$ cat src/rtl/brazo_pkg.sv
// Shared definitions for the arm pose sequencer: state encoding and reset position.
package brazo_pkg;

   localparam int MODE_W = 2;

   typedef enum logic [MODE_W-1:0] {
      IDLE  = 2'd0,
      ACCEL = 2'd1,
      MEM   = 2'd2
   } state_t;

   localparam int CENTER_DEF = 128;

endpackage

$ cat src/rtl/arm_pose_sequencer_if.sv
// Bundle between the accelerometer mapping / buttons and the per-servo PWM generators.
interface arm_pose_sequencer_if
   import brazo_pkg::*;
#(
   parameter int N_SERVO = 4,
   parameter int POS_W   = 8,
   parameter int DEPTH   = 16
);
   localparam int AW = $clog2(DEPTH);

   logic                     enable;
   logic                     btn_mem;
   logic                     btn_save;
   logic                     btn_clear;
   logic [N_SERVO*POS_W-1:0] accel_pos;
   // No backpressure: servo_pos is meaningful whenever servo_valid is high, the PWM side always accepts.
   logic [N_SERVO*POS_W-1:0] servo_pos;
   logic                     servo_valid;
   logic [MODE_W-1:0]        mode;
   logic [AW:0]              pose_count;
   logic [AW-1:0]            play_idx;
   logic                     mem_full;

   modport slave (
      input  enable, btn_mem, btn_save, btn_clear, accel_pos,
      output servo_pos, servo_valid, mode, pose_count, play_idx, mem_full
   );

   modport master (
      output enable, btn_mem, btn_save, btn_clear, accel_pos,
      input  servo_pos, servo_valid, mode, pose_count, play_idx, mem_full
   );

endinterface

$ cat src/rtl/arm_pose_mem.sv
// Pose storage: one synchronous write port, one registered read port, contents not reset.
module arm_pose_mem #(
   parameter int DEPTH = 16,
   parameter int W     = 32
) (
   input  logic                     clk,
   input  logic                     i_we,
   input  logic [$clog2(DEPTH)-1:0] i_waddr,
   input  logic [W-1:0]             i_wdata,
   input  logic [$clog2(DEPTH)-1:0] i_raddr,
   output logic [W-1:0]             o_rdata
);

   logic [W-1:0] r_mem [DEPTH];
   logic [W-1:0] r_rdata;

   always_ff @(posedge clk) begin
      if (i_we) begin
         r_mem[i_waddr] <= i_wdata;
      end
      r_rdata <= r_mem[i_raddr];
   end

   assign o_rdata = r_rdata;

endmodule

$ cat src/rtl/arm_pose_sequencer.sv
// Mode controller: live accelerometer forwarding with pose recording, and looped pose playback.
module arm_pose_sequencer
   import brazo_pkg::*;
#(
   parameter int N_SERVO   = 4,
   parameter int POS_W     = 8,
   parameter int DEPTH     = 16,
   parameter int DWELL_CYC = 50_000_000,
   parameter int CENTER    = CENTER_DEF
) (
   input  logic               clk,
   input  logic               rst,
   arm_pose_sequencer_if.slave bus
);

   localparam int W  = N_SERVO * POS_W;
   localparam int AW = $clog2(DEPTH);
   localparam int DW = $clog2(DWELL_CYC);
   localparam logic [DW-1:0] DWELL_LAST = DW'(DWELL_CYC - 1);
   localparam logic [AW:0]   COUNT_FULL = (AW+1)'(DEPTH);
   localparam logic [W-1:0]  CENTER_POS = {N_SERVO{POS_W'(CENTER)}};

   state_t         r_state;
   state_t         w_next_state;
   logic [W-1:0]   r_servo_pos;
   logic [AW:0]    r_pose_count;
   logic [AW-1:0]  r_play_idx;
   logic [AW-1:0]  w_next_idx;
   logic [DW-1:0]  r_dwell;
   logic [DW-1:0]  w_next_dwell;
   logic [W-1:0]   w_rd_data;
   logic           w_mem_full;
   logic           w_has_poses;
   logic           w_last_idx;
   logic           w_save;
   logic           w_clear;

   assign w_mem_full  = (r_pose_count == COUNT_FULL);
   assign w_has_poses = (r_pose_count != '0);
   assign w_last_idx  = ({1'b0, r_play_idx} == (r_pose_count - (AW+1)'(1)));

   assign w_clear = bus.btn_clear && ((r_state == IDLE) || (r_state == ACCEL));
   assign w_save  = bus.btn_save && !bus.btn_clear && !w_mem_full && (r_state == ACCEL);

   always_ff @(posedge clk) begin
      if (rst) begin
         r_state <= IDLE;
      end else begin
         r_state <= w_next_state;
      end
   end

   always_comb begin
      w_next_state = r_state;
      if (!bus.enable) begin
         w_next_state = IDLE;
      end else begin
         case (r_state)
            IDLE: begin
               if (!bus.btn_mem) begin
                  w_next_state = ACCEL;
               end else if (w_has_poses) begin
                  w_next_state = MEM;
               end
            end
            ACCEL: begin
               if (bus.btn_mem && w_has_poses) begin
                  w_next_state = MEM;
               end
            end
            MEM: begin
               if (!bus.btn_mem) begin
                  w_next_state = ACCEL;
               end
            end
            default: w_next_state = IDLE;
         endcase
      end
   end

   // Playback index is also the read address, so read data lines up with play_idx one edge later.
   always_comb begin
      w_next_idx   = r_play_idx;
      w_next_dwell = r_dwell;
      if ((w_next_state == MEM) && (r_state != MEM)) begin
         w_next_idx   = '0;
         w_next_dwell = '0;
      end else if (r_state == MEM) begin
         if (r_dwell == DWELL_LAST) begin
            w_next_dwell = '0;
            w_next_idx   = w_last_idx ? '0 : r_play_idx + AW'(1);
         end else begin
            w_next_dwell = r_dwell + DW'(1);
         end
      end
   end

   always_ff @(posedge clk) begin
      if (rst) begin
         r_servo_pos  <= CENTER_POS;
         r_pose_count <= '0;
         r_play_idx   <= '0;
         r_dwell      <= '0;
      end else begin
         r_play_idx <= w_next_idx;
         r_dwell    <= w_next_dwell;
         if (w_clear) begin
            r_pose_count <= '0;
         end else if (w_save) begin
            r_pose_count <= r_pose_count + (AW+1)'(1);
         end
         // With enable low the servos keep the last commanded pose.
         if (bus.enable) begin
            case (r_state)
               ACCEL:   r_servo_pos <= bus.accel_pos;
               MEM:     r_servo_pos <= w_rd_data;
               default: r_servo_pos <= r_servo_pos;
            endcase
         end
      end
   end

   arm_pose_mem #(
      .DEPTH (DEPTH),
      .W     (W)
   ) u_mem (
      .clk     (clk),
      .i_we    (w_save),
      .i_waddr (r_pose_count[AW-1:0]),
      .i_wdata (bus.accel_pos),
      .i_raddr (w_next_idx),
      .o_rdata (w_rd_data)
   );

   assign bus.servo_pos   = r_servo_pos;
   assign bus.servo_valid = (r_state != IDLE);
   assign bus.mode        = r_state;
   assign bus.pose_count  = r_pose_count;
   assign bus.play_idx    = r_play_idx;
   assign bus.mem_full    = w_mem_full;

endmodule

$ cat src/flat_wrapper.sv
// flat-port wrapper written by rule: the top's interface ports become plain ports
module arm_pose_sequencer_flat import brazo_pkg::*;
#(
   parameter int N_SERVO   = 4,
   parameter int POS_W     = 8,
   parameter int DEPTH     = 16,
   parameter int DWELL_CYC = 50_000_000,
   parameter int CENTER    = CENTER_DEF
)
  (clk, rst, bus_enable, bus_btn_mem, bus_btn_save, bus_btn_clear, bus_accel_pos, bus_servo_pos, bus_servo_valid, bus_mode, bus_pose_count, bus_play_idx, bus_mem_full);
  arm_pose_sequencer_if #(.N_SERVO(N_SERVO), .POS_W(POS_W), .DEPTH(DEPTH)) bus_i ();
  input  logic clk;
  input  logic rst;
  input wire logic [$bits(bus_i.enable)-1:0] bus_enable;
  input wire logic [$bits(bus_i.btn_mem)-1:0] bus_btn_mem;
  input wire logic [$bits(bus_i.btn_save)-1:0] bus_btn_save;
  input wire logic [$bits(bus_i.btn_clear)-1:0] bus_btn_clear;
  input wire logic [$bits(bus_i.accel_pos)-1:0] bus_accel_pos;
  output wire logic [$bits(bus_i.servo_pos)-1:0] bus_servo_pos;
  output wire logic [$bits(bus_i.servo_valid)-1:0] bus_servo_valid;
  output wire logic [$bits(bus_i.mode)-1:0] bus_mode;
  output wire logic [$bits(bus_i.pose_count)-1:0] bus_pose_count;
  output wire logic [$bits(bus_i.play_idx)-1:0] bus_play_idx;
  output wire logic [$bits(bus_i.mem_full)-1:0] bus_mem_full;
  assign bus_i.enable = bus_enable;
  assign bus_i.btn_mem = bus_btn_mem;
  assign bus_i.btn_save = bus_btn_save;
  assign bus_i.btn_clear = bus_btn_clear;
  assign bus_i.accel_pos = bus_accel_pos;
  assign bus_servo_pos = bus_i.servo_pos;
  assign bus_servo_valid = bus_i.servo_valid;
  assign bus_mode = bus_i.mode;
  assign bus_pose_count = bus_i.pose_count;
  assign bus_play_idx = bus_i.play_idx;
  assign bus_mem_full = bus_i.mem_full;
  arm_pose_sequencer #(.N_SERVO(N_SERVO), .POS_W(POS_W), .DEPTH(DEPTH), .DWELL_CYC(DWELL_CYC), .CENTER(CENTER)) u_core (.clk(clk), .rst(rst), .bus(bus_i));
endmodule
$ cat config.mk
export PLATFORM = ihp-sg13g2
export DESIGN_NAME = arm_pose_sequencer_flat
export DESIGN_NICKNAME = d
export VERILOG_FILES = /design/src/rtl/brazo_pkg.sv /design/src/rtl/arm_pose_sequencer_if.sv /design/src/rtl/arm_pose_mem.sv /design/src/rtl/arm_pose_sequencer.sv /design/src/flat_wrapper.sv
export SDC_FILE = /design/constraint.sdc
export NUM_CORES = 1
export LEC_CHECK = 0
export ABC_AREA = 1
export BUFFER_PORTS_ARGS = -buffer_cell sg13g2_buf_1
export CAP_MARGIN = 0
export CORE_AREA = 30 30 324 327
export DETAILED_ROUTE_END_ITERATION = 12
export DIE_AREA = 0 0 354 357
export PLACE_DENSITY = 0.86
export REMOVE_ABC_BUFFERS = 1
export SLEW_MARGIN = 40
export SYNTH_ARGS = -nofsm -noshare
export SYNTH_HDL_FRONTEND = slang
export SYNTH_SLANG_ARGS = --single-unit
$ cat constraint.sdc
create_clock -name clk -period 5.2 [get_ports clk]
set_clock_uncertainty 0.05 [all_clocks]
set_input_delay 0.78 -clock clk [delete_from_list [all_inputs] [get_ports clk]]
set_output_delay 0.78 -clock clk [all_outputs]
set_load 0.05 [all_outputs]
$ cat ihp-sg13g2_excerpts/config.mk
# From ihp-sg13g2/config.mk (excerpt)
# The design's config.mk overrides what is set with ?=.
export DONT_USE_CELLS += \
sg13g2_lgcp_1 \
sg13g2_sighold \
sg13g2_slgcp_1 \
sg13g2_dfrbp_2
export CORE_MARGIN ?= 17.5
export PLACE_DENSITY ?= 0.65
export MIN_ROUTING_LAYER    ?= Metal2
export MAX_ROUTING_LAYER    ?= Metal5
$ cat ihp-sg13g2_excerpts/tech.lef
# From ihp-sg13g2/lef/sg13g2_tech.lef (excerpt)
LAYER Metal2
  TYPE ROUTING ;
  DIRECTION VERTICAL ;
  PITCH 0.48 ;
  WIDTH 0.20 ;
END Metal2
LAYER Metal3
  TYPE ROUTING ;
  DIRECTION HORIZONTAL ;
  PITCH 0.42 ;
  WIDTH 0.20 ;
END Metal3
LAYER Metal4
  TYPE ROUTING ;
  DIRECTION VERTICAL ;
  PITCH 0.48 ;
  WIDTH 0.20 ;
END Metal4
LAYER Metal5
  TYPE ROUTING ;
  DIRECTION HORIZONTAL ;
  PITCH 0.42 ;
  WIDTH 0.20 ;
END Metal5
# From ihp-sg13g2/lef/sg13g2_stdcell.lef (excerpt)
SITE CoreSite
  CLASS CORE ;
  SIZE 0.48 BY 3.78 ;
END CoreSite
$ cat ihp-sg13g2_excerpts/setRC.tcl
# From ihp-sg13g2/setRC.tcl (excerpt)
# Resistance in kohm and capacitance in pF, per um of wire. Final timing uses extracted values instead.
set_layer_rc -layer Metal2 -resistance 2.53519E-03 -capacitance 1.69121E-04
set_layer_rc -layer Metal3 -resistance 1.54329E-03 -capacitance 1.82832E-04
set_layer_rc -layer Metal4 -resistance 6.31424E-04 -capacitance 1.66454E-04
set_layer_rc -layer Metal5 -resistance 6.84051E-04 -capacitance 8.57431E-05
set_wire_rc -signal -resistance 2.07259E-03 -capacitance 1.73072E-04
set_wire_rc -clock -resistance 2.48603E-03 -capacitance 1.44812E-04
$ cat ihp-sg13g2_excerpts/cells.lib
/* Parts of the Liberty data used for synthesis and timing (excerpt, values as in the source).
   Cells: for some kinds of gate, the type with the most instances after synthesis. Some cells of
   the worst setup path after synthesis are included. Some of that path's arcs have their delay
   table, in full. Other cells, attributes and tables are omitted. */
/* ihp-sg13g2/lib/sg13g2_stdcell_typ_1p20V_25C.lib */
library (sg13g2_stdcell_typ_1p20V_25C) {
  delay_model : table_lookup;
  capacitive_load_unit (1,pf);
  leakage_power_unit : "1pW";
  time_unit : "1ns";
  voltage_unit : "1V";
  nom_temperature : 25;
  nom_voltage : 1.2;
  operating_conditions (sg13g2_stdcell_typ_1p20V_25C) {
    process : 1;
    temperature : 25;
    voltage : 1.2;
  }
  lu_table_template (TIMING_DELAY_7x7ds1) {
    variable_1 : input_net_transition;
    variable_2 : total_output_net_capacitance;
  }
  cell (sg13g2_buf_1) {
    area : 7.2576;
    cell_leakage_power : 110.317;
    pin (X) {
      direction : "output";
      function : "A";
      max_capacitance : 0.3;
    }
    pin (A) {
      direction : "input";
      capacitance : 0.00226339;
      rise_capacitance : 0.00229273;
      fall_capacitance : 0.00223405;
    }
  }
  cell (sg13g2_dfrbpq_1) {
    area : 48.9888;
    cell_leakage_power : 510.516;
    pin (Q) {
      direction : "output";
      function : "IQ";
      max_capacitance : 0.3;
    }
    pin (CLK) {
      direction : "input";
      capacitance : 0.00276968;
      rise_capacitance : 0.00296935;
      fall_capacitance : 0.00253673;
    }
    pin (D) {
      direction : "input";
      capacitance : 0.00141962;
      rise_capacitance : 0.00140953;
      fall_capacitance : 0.00142972;
    }
    pin (RESET_B) {
      direction : "input";
      capacitance : 0.00508666;
      rise_capacitance : 0.00509659;
      fall_capacitance : 0.00507838;
    }
    ff (IQ,IQN) {
      clear : "RESET_B'";
      clocked_on : "CLK";
      next_state : "D";
    }
  }
  cell (sg13g2_inv_1) {
    area : 5.4432;
    cell_leakage_power : 63.0032;
    pin (Y) {
      direction : "output";
      function : "!(A)";
      max_capacitance : 0.3;
      timing () {
        related_pin : "A";
        timing_sense : negative_unate;
        timing_type : combinational;
        cell_fall (TIMING_DELAY_7x7ds1) {
          index_1 ("0.0186, 0.0966, 0.174, 0.3294, 0.6408, 1.263, 2.5074");
          index_2 ("0.001, 0.0234, 0.039, 0.0648, 0.108, 0.18, 0.3");
          values ( \
            "0.0198838, 0.0721482, 0.106608, 0.163526, 0.258838, 0.417664, 0.68239", \
            "0.0396842, 0.11785, 0.155482, 0.21366, 0.309006, 0.467732, 0.732414", \
            "0.0504068, 0.151895, 0.196172, 0.259858, 0.357974, 0.517016, 0.781368", \
            "0.0639681, 0.20284, 0.259958, 0.33725, 0.447722, 0.613551, 0.87889", \
            "0.0825663, 0.278092, 0.355484, 0.457674, 0.59548, 0.788178, 1.07181", \
            "0.10692, 0.382434, 0.493138, 0.633677, 0.820791, 1.06594, 1.40599", \
            "0.138582, 0.518518, 0.678865, 0.883179, 1.1421, 1.4823, 1.92415" \
          );
        }
      }
    }
    pin (A) {
      direction : "input";
      capacitance : 0.00286745;
      rise_capacitance : 0.0029192;
      fall_capacitance : 0.00281571;
    }
  }
  cell (sg13g2_nand2_1) {
    area : 7.2576;
    cell_leakage_power : 81.2456;
    pin (Y) {
      direction : "output";
      function : "!(A*B)";
      max_capacitance : 0.3;
    }
    pin (A) {
      direction : "input";
      capacitance : 0.00288593;
      rise_capacitance : 0.00292764;
      fall_capacitance : 0.00284422;
    }
    pin (B) {
      direction : "input";
      capacitance : 0.00297812;
      rise_capacitance : 0.00309603;
      fall_capacitance : 0.0028602;
    }
  }
  cell (sg13g2_nand3_1) {
    area : 9.072;
    pin (Y) {
      direction : "output";
      function : "!(A*B*C)";
      max_capacitance : 0.3;
      timing () {
        related_pin : "A";
        timing_sense : negative_unate;
        timing_type : combinational;
        cell_fall (TIMING_DELAY_7x7ds1) {
          index_1 ("0.0186, 0.0966, 0.174, 0.3294, 0.6408, 1.263, 2.5074");
          index_2 ("0.001, 0.0234, 0.039, 0.0648, 0.108, 0.18, 0.3");
          values ( \
            "0.0439296, 0.180243, 0.273306, 0.426913, 0.684112, 1.11264, 1.82685", \
            "0.0694206, 0.217081, 0.310674, 0.464647, 0.722055, 1.15111, 1.86538", \
            "0.0856332, 0.252329, 0.347774, 0.502035, 0.759518, 1.18809, 1.90242", \
            "0.108146, 0.311207, 0.416124, 0.575859, 0.834069, 1.2623, 1.97746", \
            "0.140848, 0.401689, 0.527262, 0.708536, 0.98259, 1.41476, 2.12781", \
            "0.187646, 0.531913, 0.692326, 0.915855, 1.23504, 1.70455, 2.43509", \
            "0.254861, 0.712685, 0.926169, 1.21319, 1.61689, 2.17871, 2.99382" \
          );
        }
      }
    }
    pin (A) {
      direction : "input";
      capacitance : 0.00287977;
      rise_capacitance : 0.00291574;
      fall_capacitance : 0.0028438;
    }
    pin (B) {
      direction : "input";
      capacitance : 0.00300949;
      rise_capacitance : 0.00311491;
      fall_capacitance : 0.00290407;
    }
    pin (C) {
      direction : "input";
      capacitance : 0.00297917;
      rise_capacitance : 0.00310025;
      fall_capacitance : 0.00285809;
    }
  }
  cell (sg13g2_o21ai_1) {
    area : 9.072;
    cell_leakage_power : 126.64;
    pin (Y) {
      direction : "output";
      function : "!((A1+A2)*B1)";
      max_capacitance : 0.3;
    }
    pin (A1) {
      direction : "input";
      capacitance : 0.00337155;
      rise_capacitance : 0.00346418;
      fall_capacitance : 0.00327892;
    }
    pin (A2) {
      direction : "input";
      capacitance : 0.0033406;
      rise_capacitance : 0.00352754;
      fall_capacitance : 0.00315366;
    }
    pin (B1) {
      direction : "input";
      capacitance : 0.00320963;
      rise_capacitance : 0.00329962;
      fall_capacitance : 0.00311964;
    }
  }
}
# ---- The excerpt's cells in the synthesized netlist
# cell n area_um2
set synth_cells_by_type {}
lappend synth_cells_by_type {dfrbpq_1 613 30030.1}
lappend synth_cells_by_type {o21ai_1 595 5397.8}
lappend synth_cells_by_type {nand2_1 593 4303.8}
lappend synth_cells_by_type {nand3_1 461 4182.2}
lappend synth_cells_by_type {inv_1 194 1056.0}
lappend synth_cells_by_type {buf_1 184 1335.4}
lappend synth_cells_by_type {{other types (24)} 773 9199.0}
lappend synth_cells_by_type {total 3413 55504.3}

# ---- Slew, load and delay along the worst setup path after synthesis
# OpenSTA, ideal clock, no wires.
dict set report synth_path_start {
  kind {input -> register}
  port_arrival_ns 0.7800
}
# cell pins edges input_slew_ns fanout load_cap_pF cell_delay_ns
set synth_arcs {}
lappend synth_arcs {inv_1 {A to Y} {rise to fall} 0.0000 1 0.0028 0.0189}
lappend synth_arcs {a21oi_1 {B1 to Y} {fall to rise} 0.0121 4 0.0121 0.1077}
lappend synth_arcs {nand4_1 {D to Y} {rise to fall} 0.1395 3 0.0086 0.1809}
lappend synth_arcs {nand2_1 {B to Y} {fall to rise} 0.1345 1 0.0030 0.0671}
lappend synth_arcs {nor2_1 {B to Y} {rise to fall} 0.0480 1 0.0028 0.0350}
lappend synth_arcs {nand2_1 {A to Y} {fall to rise} 0.0290 1 0.0039 0.0341}
lappend synth_arcs {buf_4 {A to X} {rise to rise} 0.0404 5 0.0128 0.0922}
lappend synth_arcs {buf_2 {A to X} {rise to rise} 0.0312 10 0.0266 0.1015}
lappend synth_arcs {buf_2 {A to X} {rise to rise} 0.0651 10 0.0576 0.1643}
lappend synth_arcs {a21oi_2 {A1 to Y} {rise to fall} 0.1261 1 0.0031 0.0757}
lappend synth_arcs {o21ai_1 {B1 to Y} {fall to rise} 0.0480 1 0.0029 0.0424}
lappend synth_arcs {nand3_1 {A to Y} {rise to fall} 0.0716 1 0.0029 0.0735}
lappend synth_arcs {nand3_1 {B to Y} {fall to rise} 0.0581 1 0.0057 0.0584}
lappend synth_arcs {nand2_2 {A to Y} {rise to fall} 0.0496 1 0.0014 0.0371}
dict set report synth_path_end {
  arrival_ns 1.8688
  required_ns 5.0310
  setup_slack_ns 3.1622
}

==> results.sh <==
export IMPL_outcome="finished with violations"
export IMPL_violations="fanout limit"
export IMPL_die_w_um=354
export IMPL_cp_start_kind="register"
export IMPL_synth_top_area_share_pct=54.1
export IMPL_multi_input_area_mm2=0.0210
export IMPL_antenna_cells=0
export IMPL_hold_buffers=0
export IMPL_crit_path_max_fanout=8
export IMPL_grt_overflow=0
export IMPL_grt_antenna_before_repair=0
export IMPL_wl_metal4_um=6040
export IMPL_num_fill_cells=3674
export IMPL_ys_seq_area_share_pct=54.1
export IMPL_drv_fanout=1
export IMPL_viasPerCell=5.86
export IMPL_finish_instance_area_mm2=0.0646
export IMPL_clk_path_buf_depth=3
export IMPL_antenna_left=0
export IMPL_dieArea_mm2=0.126
export IMPL_synthTopCellsByArea="dfrbpq_1, o21ai_1, nand2_1, nand3_1, nand2b_2"
export IMPL_cp_startpoint="u_core.bus.mode[0]"
export IMPL_area_growth_pct=16.4
export IMPL_worstPathRequired_ns=5.36
export IMPL_ys_flop_type="dfrbpq_1"
export IMPL_drtIter0Drc=1428
export IMPL_max_slew_margin_pct=77.4
export IMPL_cellPowerDensity_mw_per_mm2=170
export IMPL_synthXorXnorAreaFrac_pct=0.157
export IMPL_synth_area_leader_cell="dfrbpq_1"
export IMPL_first_pass_iters=5
export IMPL_grt_setup_unrepaired="no"
export IMPL_num_vias=25300
export IMPL_holdWs_ns=0.231
export IMPL_grt_pass1_vias=24900
export IMPL_r2r_start="u_core.bus.mode[0]"
export IMPL_fin_total_pwr_mw=11.0
export IMPL_cts_sinks=613
export IMPL_power_leakage_nw=1780
export IMPL_ys_ff_latch=613
export IMPL_syn_area_per_cell_um2=16.3
export IMPL_min_from="u_core.bus.servo_pos[28]"
export IMPL_nets=4359
export IMPL_worst_pin_slew_ns=0.567
export IMPL_setup_worst_path_end_class="register"
export IMPL_ys_types=30
export IMPL_drt_metal2_wl_um=56000
export IMPL_synth_mux_area_fraction_pct=0
export IMPL_totalWireLength_um=109000
export IMPL_tapCellCount=0
export IMPL_clk_latency_ns=0.34
export IMPL_numCtsBuffers=94
export IMPL_final_setup_viol_count=0
export IMPL_min_period_ns=3.05
export IMPL_drc=0
export IMPL_cts_clk_slew_worst_paths_ns=0.02
export IMPL_drive_gt1_share_pct=6.59
export IMPL_final_cell_mix="dfrbpq_1, tiehi, o21ai_1"
export IMPL_cts_tree="done"
export IMPL_dp_hpwl_um=80100
export IMPL_cap_violations=0
export IMPL_wire_per_inst_um=25.2
export IMPL_grt_max_degree=17
export IMPL_yosys_area_share_simple_pct=25.3
export IMPL_synth_comb_area_leader="simple AND/OR/NAND/NOR gates"
export IMPL_cts_resized=0
export IMPL_regArea_mm2=0.0300
export IMPL_syn_cell_area_mm2=0.0555
export IMPL_hold_class="reg -> reg"
export IMPL_synth_cells=3413
export IMPL_h_tree_depth=4
export IMPL_grt_usage_pct=11.0
export IMPL_routabilityCongestion=0.498
export IMPL_cts_setup_buffers=0
export IMPL_crit_type="reg -> reg"
export IMPL_final_hold_viol_count=0
export IMPL_root_buffer="buf_16"
export IMPL_synth_compound_area_share_pct=12.3
export IMPL_grt_pass1_wl_um=169000
export IMPL_row_count=78
export IMPL_ir_drop_uv=3750
export IMPL_placed_area_mm2=0.0602
export IMPL_final_max_slew_viol_count=0
export IMPL_io_pins=83
export IMPL_numPortBuffers=82
export IMPL_finalCritPeriodShare_pct=58.6
export IMPL_start_util_pct=64.1
export IMPL_dr_wl_metal3_um=46700
export IMPL_fmax_ghz=0.328
export IMPL_ys_warn_count=1
export IMPL_fp_dieH_um=357
export IMPL_core_region_area_mm2=0.0866
export IMPL_cp_arrival_ns=3.21
-- sequential cells by signal (all words and copies together), names as in the netlist --
name	cells
u_core.bus.mode	2
u_core.bus.play_idx	4
u_core.bus.pose_count	5
u_core.bus.servo_pos	32
u_core.r_dwell	26
u_core.u_mem.o_rdata	32
u_core.u_mem.r_mem	512
-- cell families (layout without fill, tap and decap cells) --
kind of cell | after synthesis | after routing
AOI/OAI and AO/OA | 725 | 725
xor gates and xnor gates | 6 | 6
buffers and inverters | 498 | 796
DFF | 613 | 613
other | 1 | 613
and+or+nand+nor | 1570 | 1570
-- cells in the mapped netlist, types with 2 or more instances --
library cell and instances:
buf_1 184, nand3_1 461, nor2b_1 5, buf_4 19, nand2_1 593, nand2b_1 144, nand2_2 14, nand4_1 3
nand2b_2 106, dfrbpq_1 613, nand3b_1 108, nor3_1 28, buf_16 21, xnor2_1 6, buf_2 67, o21ai_1 595
nor3_2 2, nor2_2 9, nor2_1 93, inv_4 2, buf_8 10, a21oi_1 80, inv_1 194, a21oi_2 50
-- power by group --
part	internal (mW)	total (mW)	switching (mW)
Combinational	0.0998	0.314	0.214
Sequential	6.55	6.59	0.0351
Clock	2.72	4.10	1.38
Total	9.37	11.0	1.63
-- layout make-up --
class	count	share of cell area, %
Clock buffer	98	6.85
Inverter	197	1.68
Multi-Input combinational cell	2301	32.5
Sequential cell	613	46.5
Tie cell	613	6.89
Timing Repair Buffer	501	5.63
-- per-layer routing --
layer / track usage (%) / part of all wire [%]
Metal3: 17.0 / 43
Metal2: 28.1 / 51
Metal5: 0 / 0.046
Metal4: 0.307 / 5.5
-- critical path, cell delays in order, from the launching register on --
cell and delay [ns]:
dfrbpq_1 0.22, inv_4 0.04, nand2_2 0.14, nor2_2 0.13, nand2_2 0.08, nor2_2 0.10, nand2_2 0.06, nor2_2 0.12
nand2_1 0.09, nand2_1 0.05, nand3_1 0.31, inv_1 0.28, buf_1 0.32, buf_1 0.28, buf_1 0.23, buf_1 0.19
nand3_1 0.11, nand3_1 0.05, nand2_1 0.05
-- worst paths after layout --
path	end	slack, ns	depth (start not counted)
worst max-delay path	u_core.u_mem.o_rdata[2]	2.15	18
worst max register to register	u_core.u_mem.o_rdata[2]	2.15	18
worst min-delay path	u_core.bus.servo_pos[28]	0.23	2
worst min register to register	u_core.bus.servo_pos[28]	0.23	2
-- per-stage QoR --
stage	cells	utilization, %	TNS [ns]	worst slack [ns]
final	4323	74.6	0	2.15
after global routing	4323	74.6	0	1.89
after CTS	4323	74.6	0	2.16
after detailed placement	4225	69.5	0	1.94
after global placement	4225	69.5	0	2.00
after floorplan	3724	-	-137.15	-4.19
(Power assumes the default switching activity.)
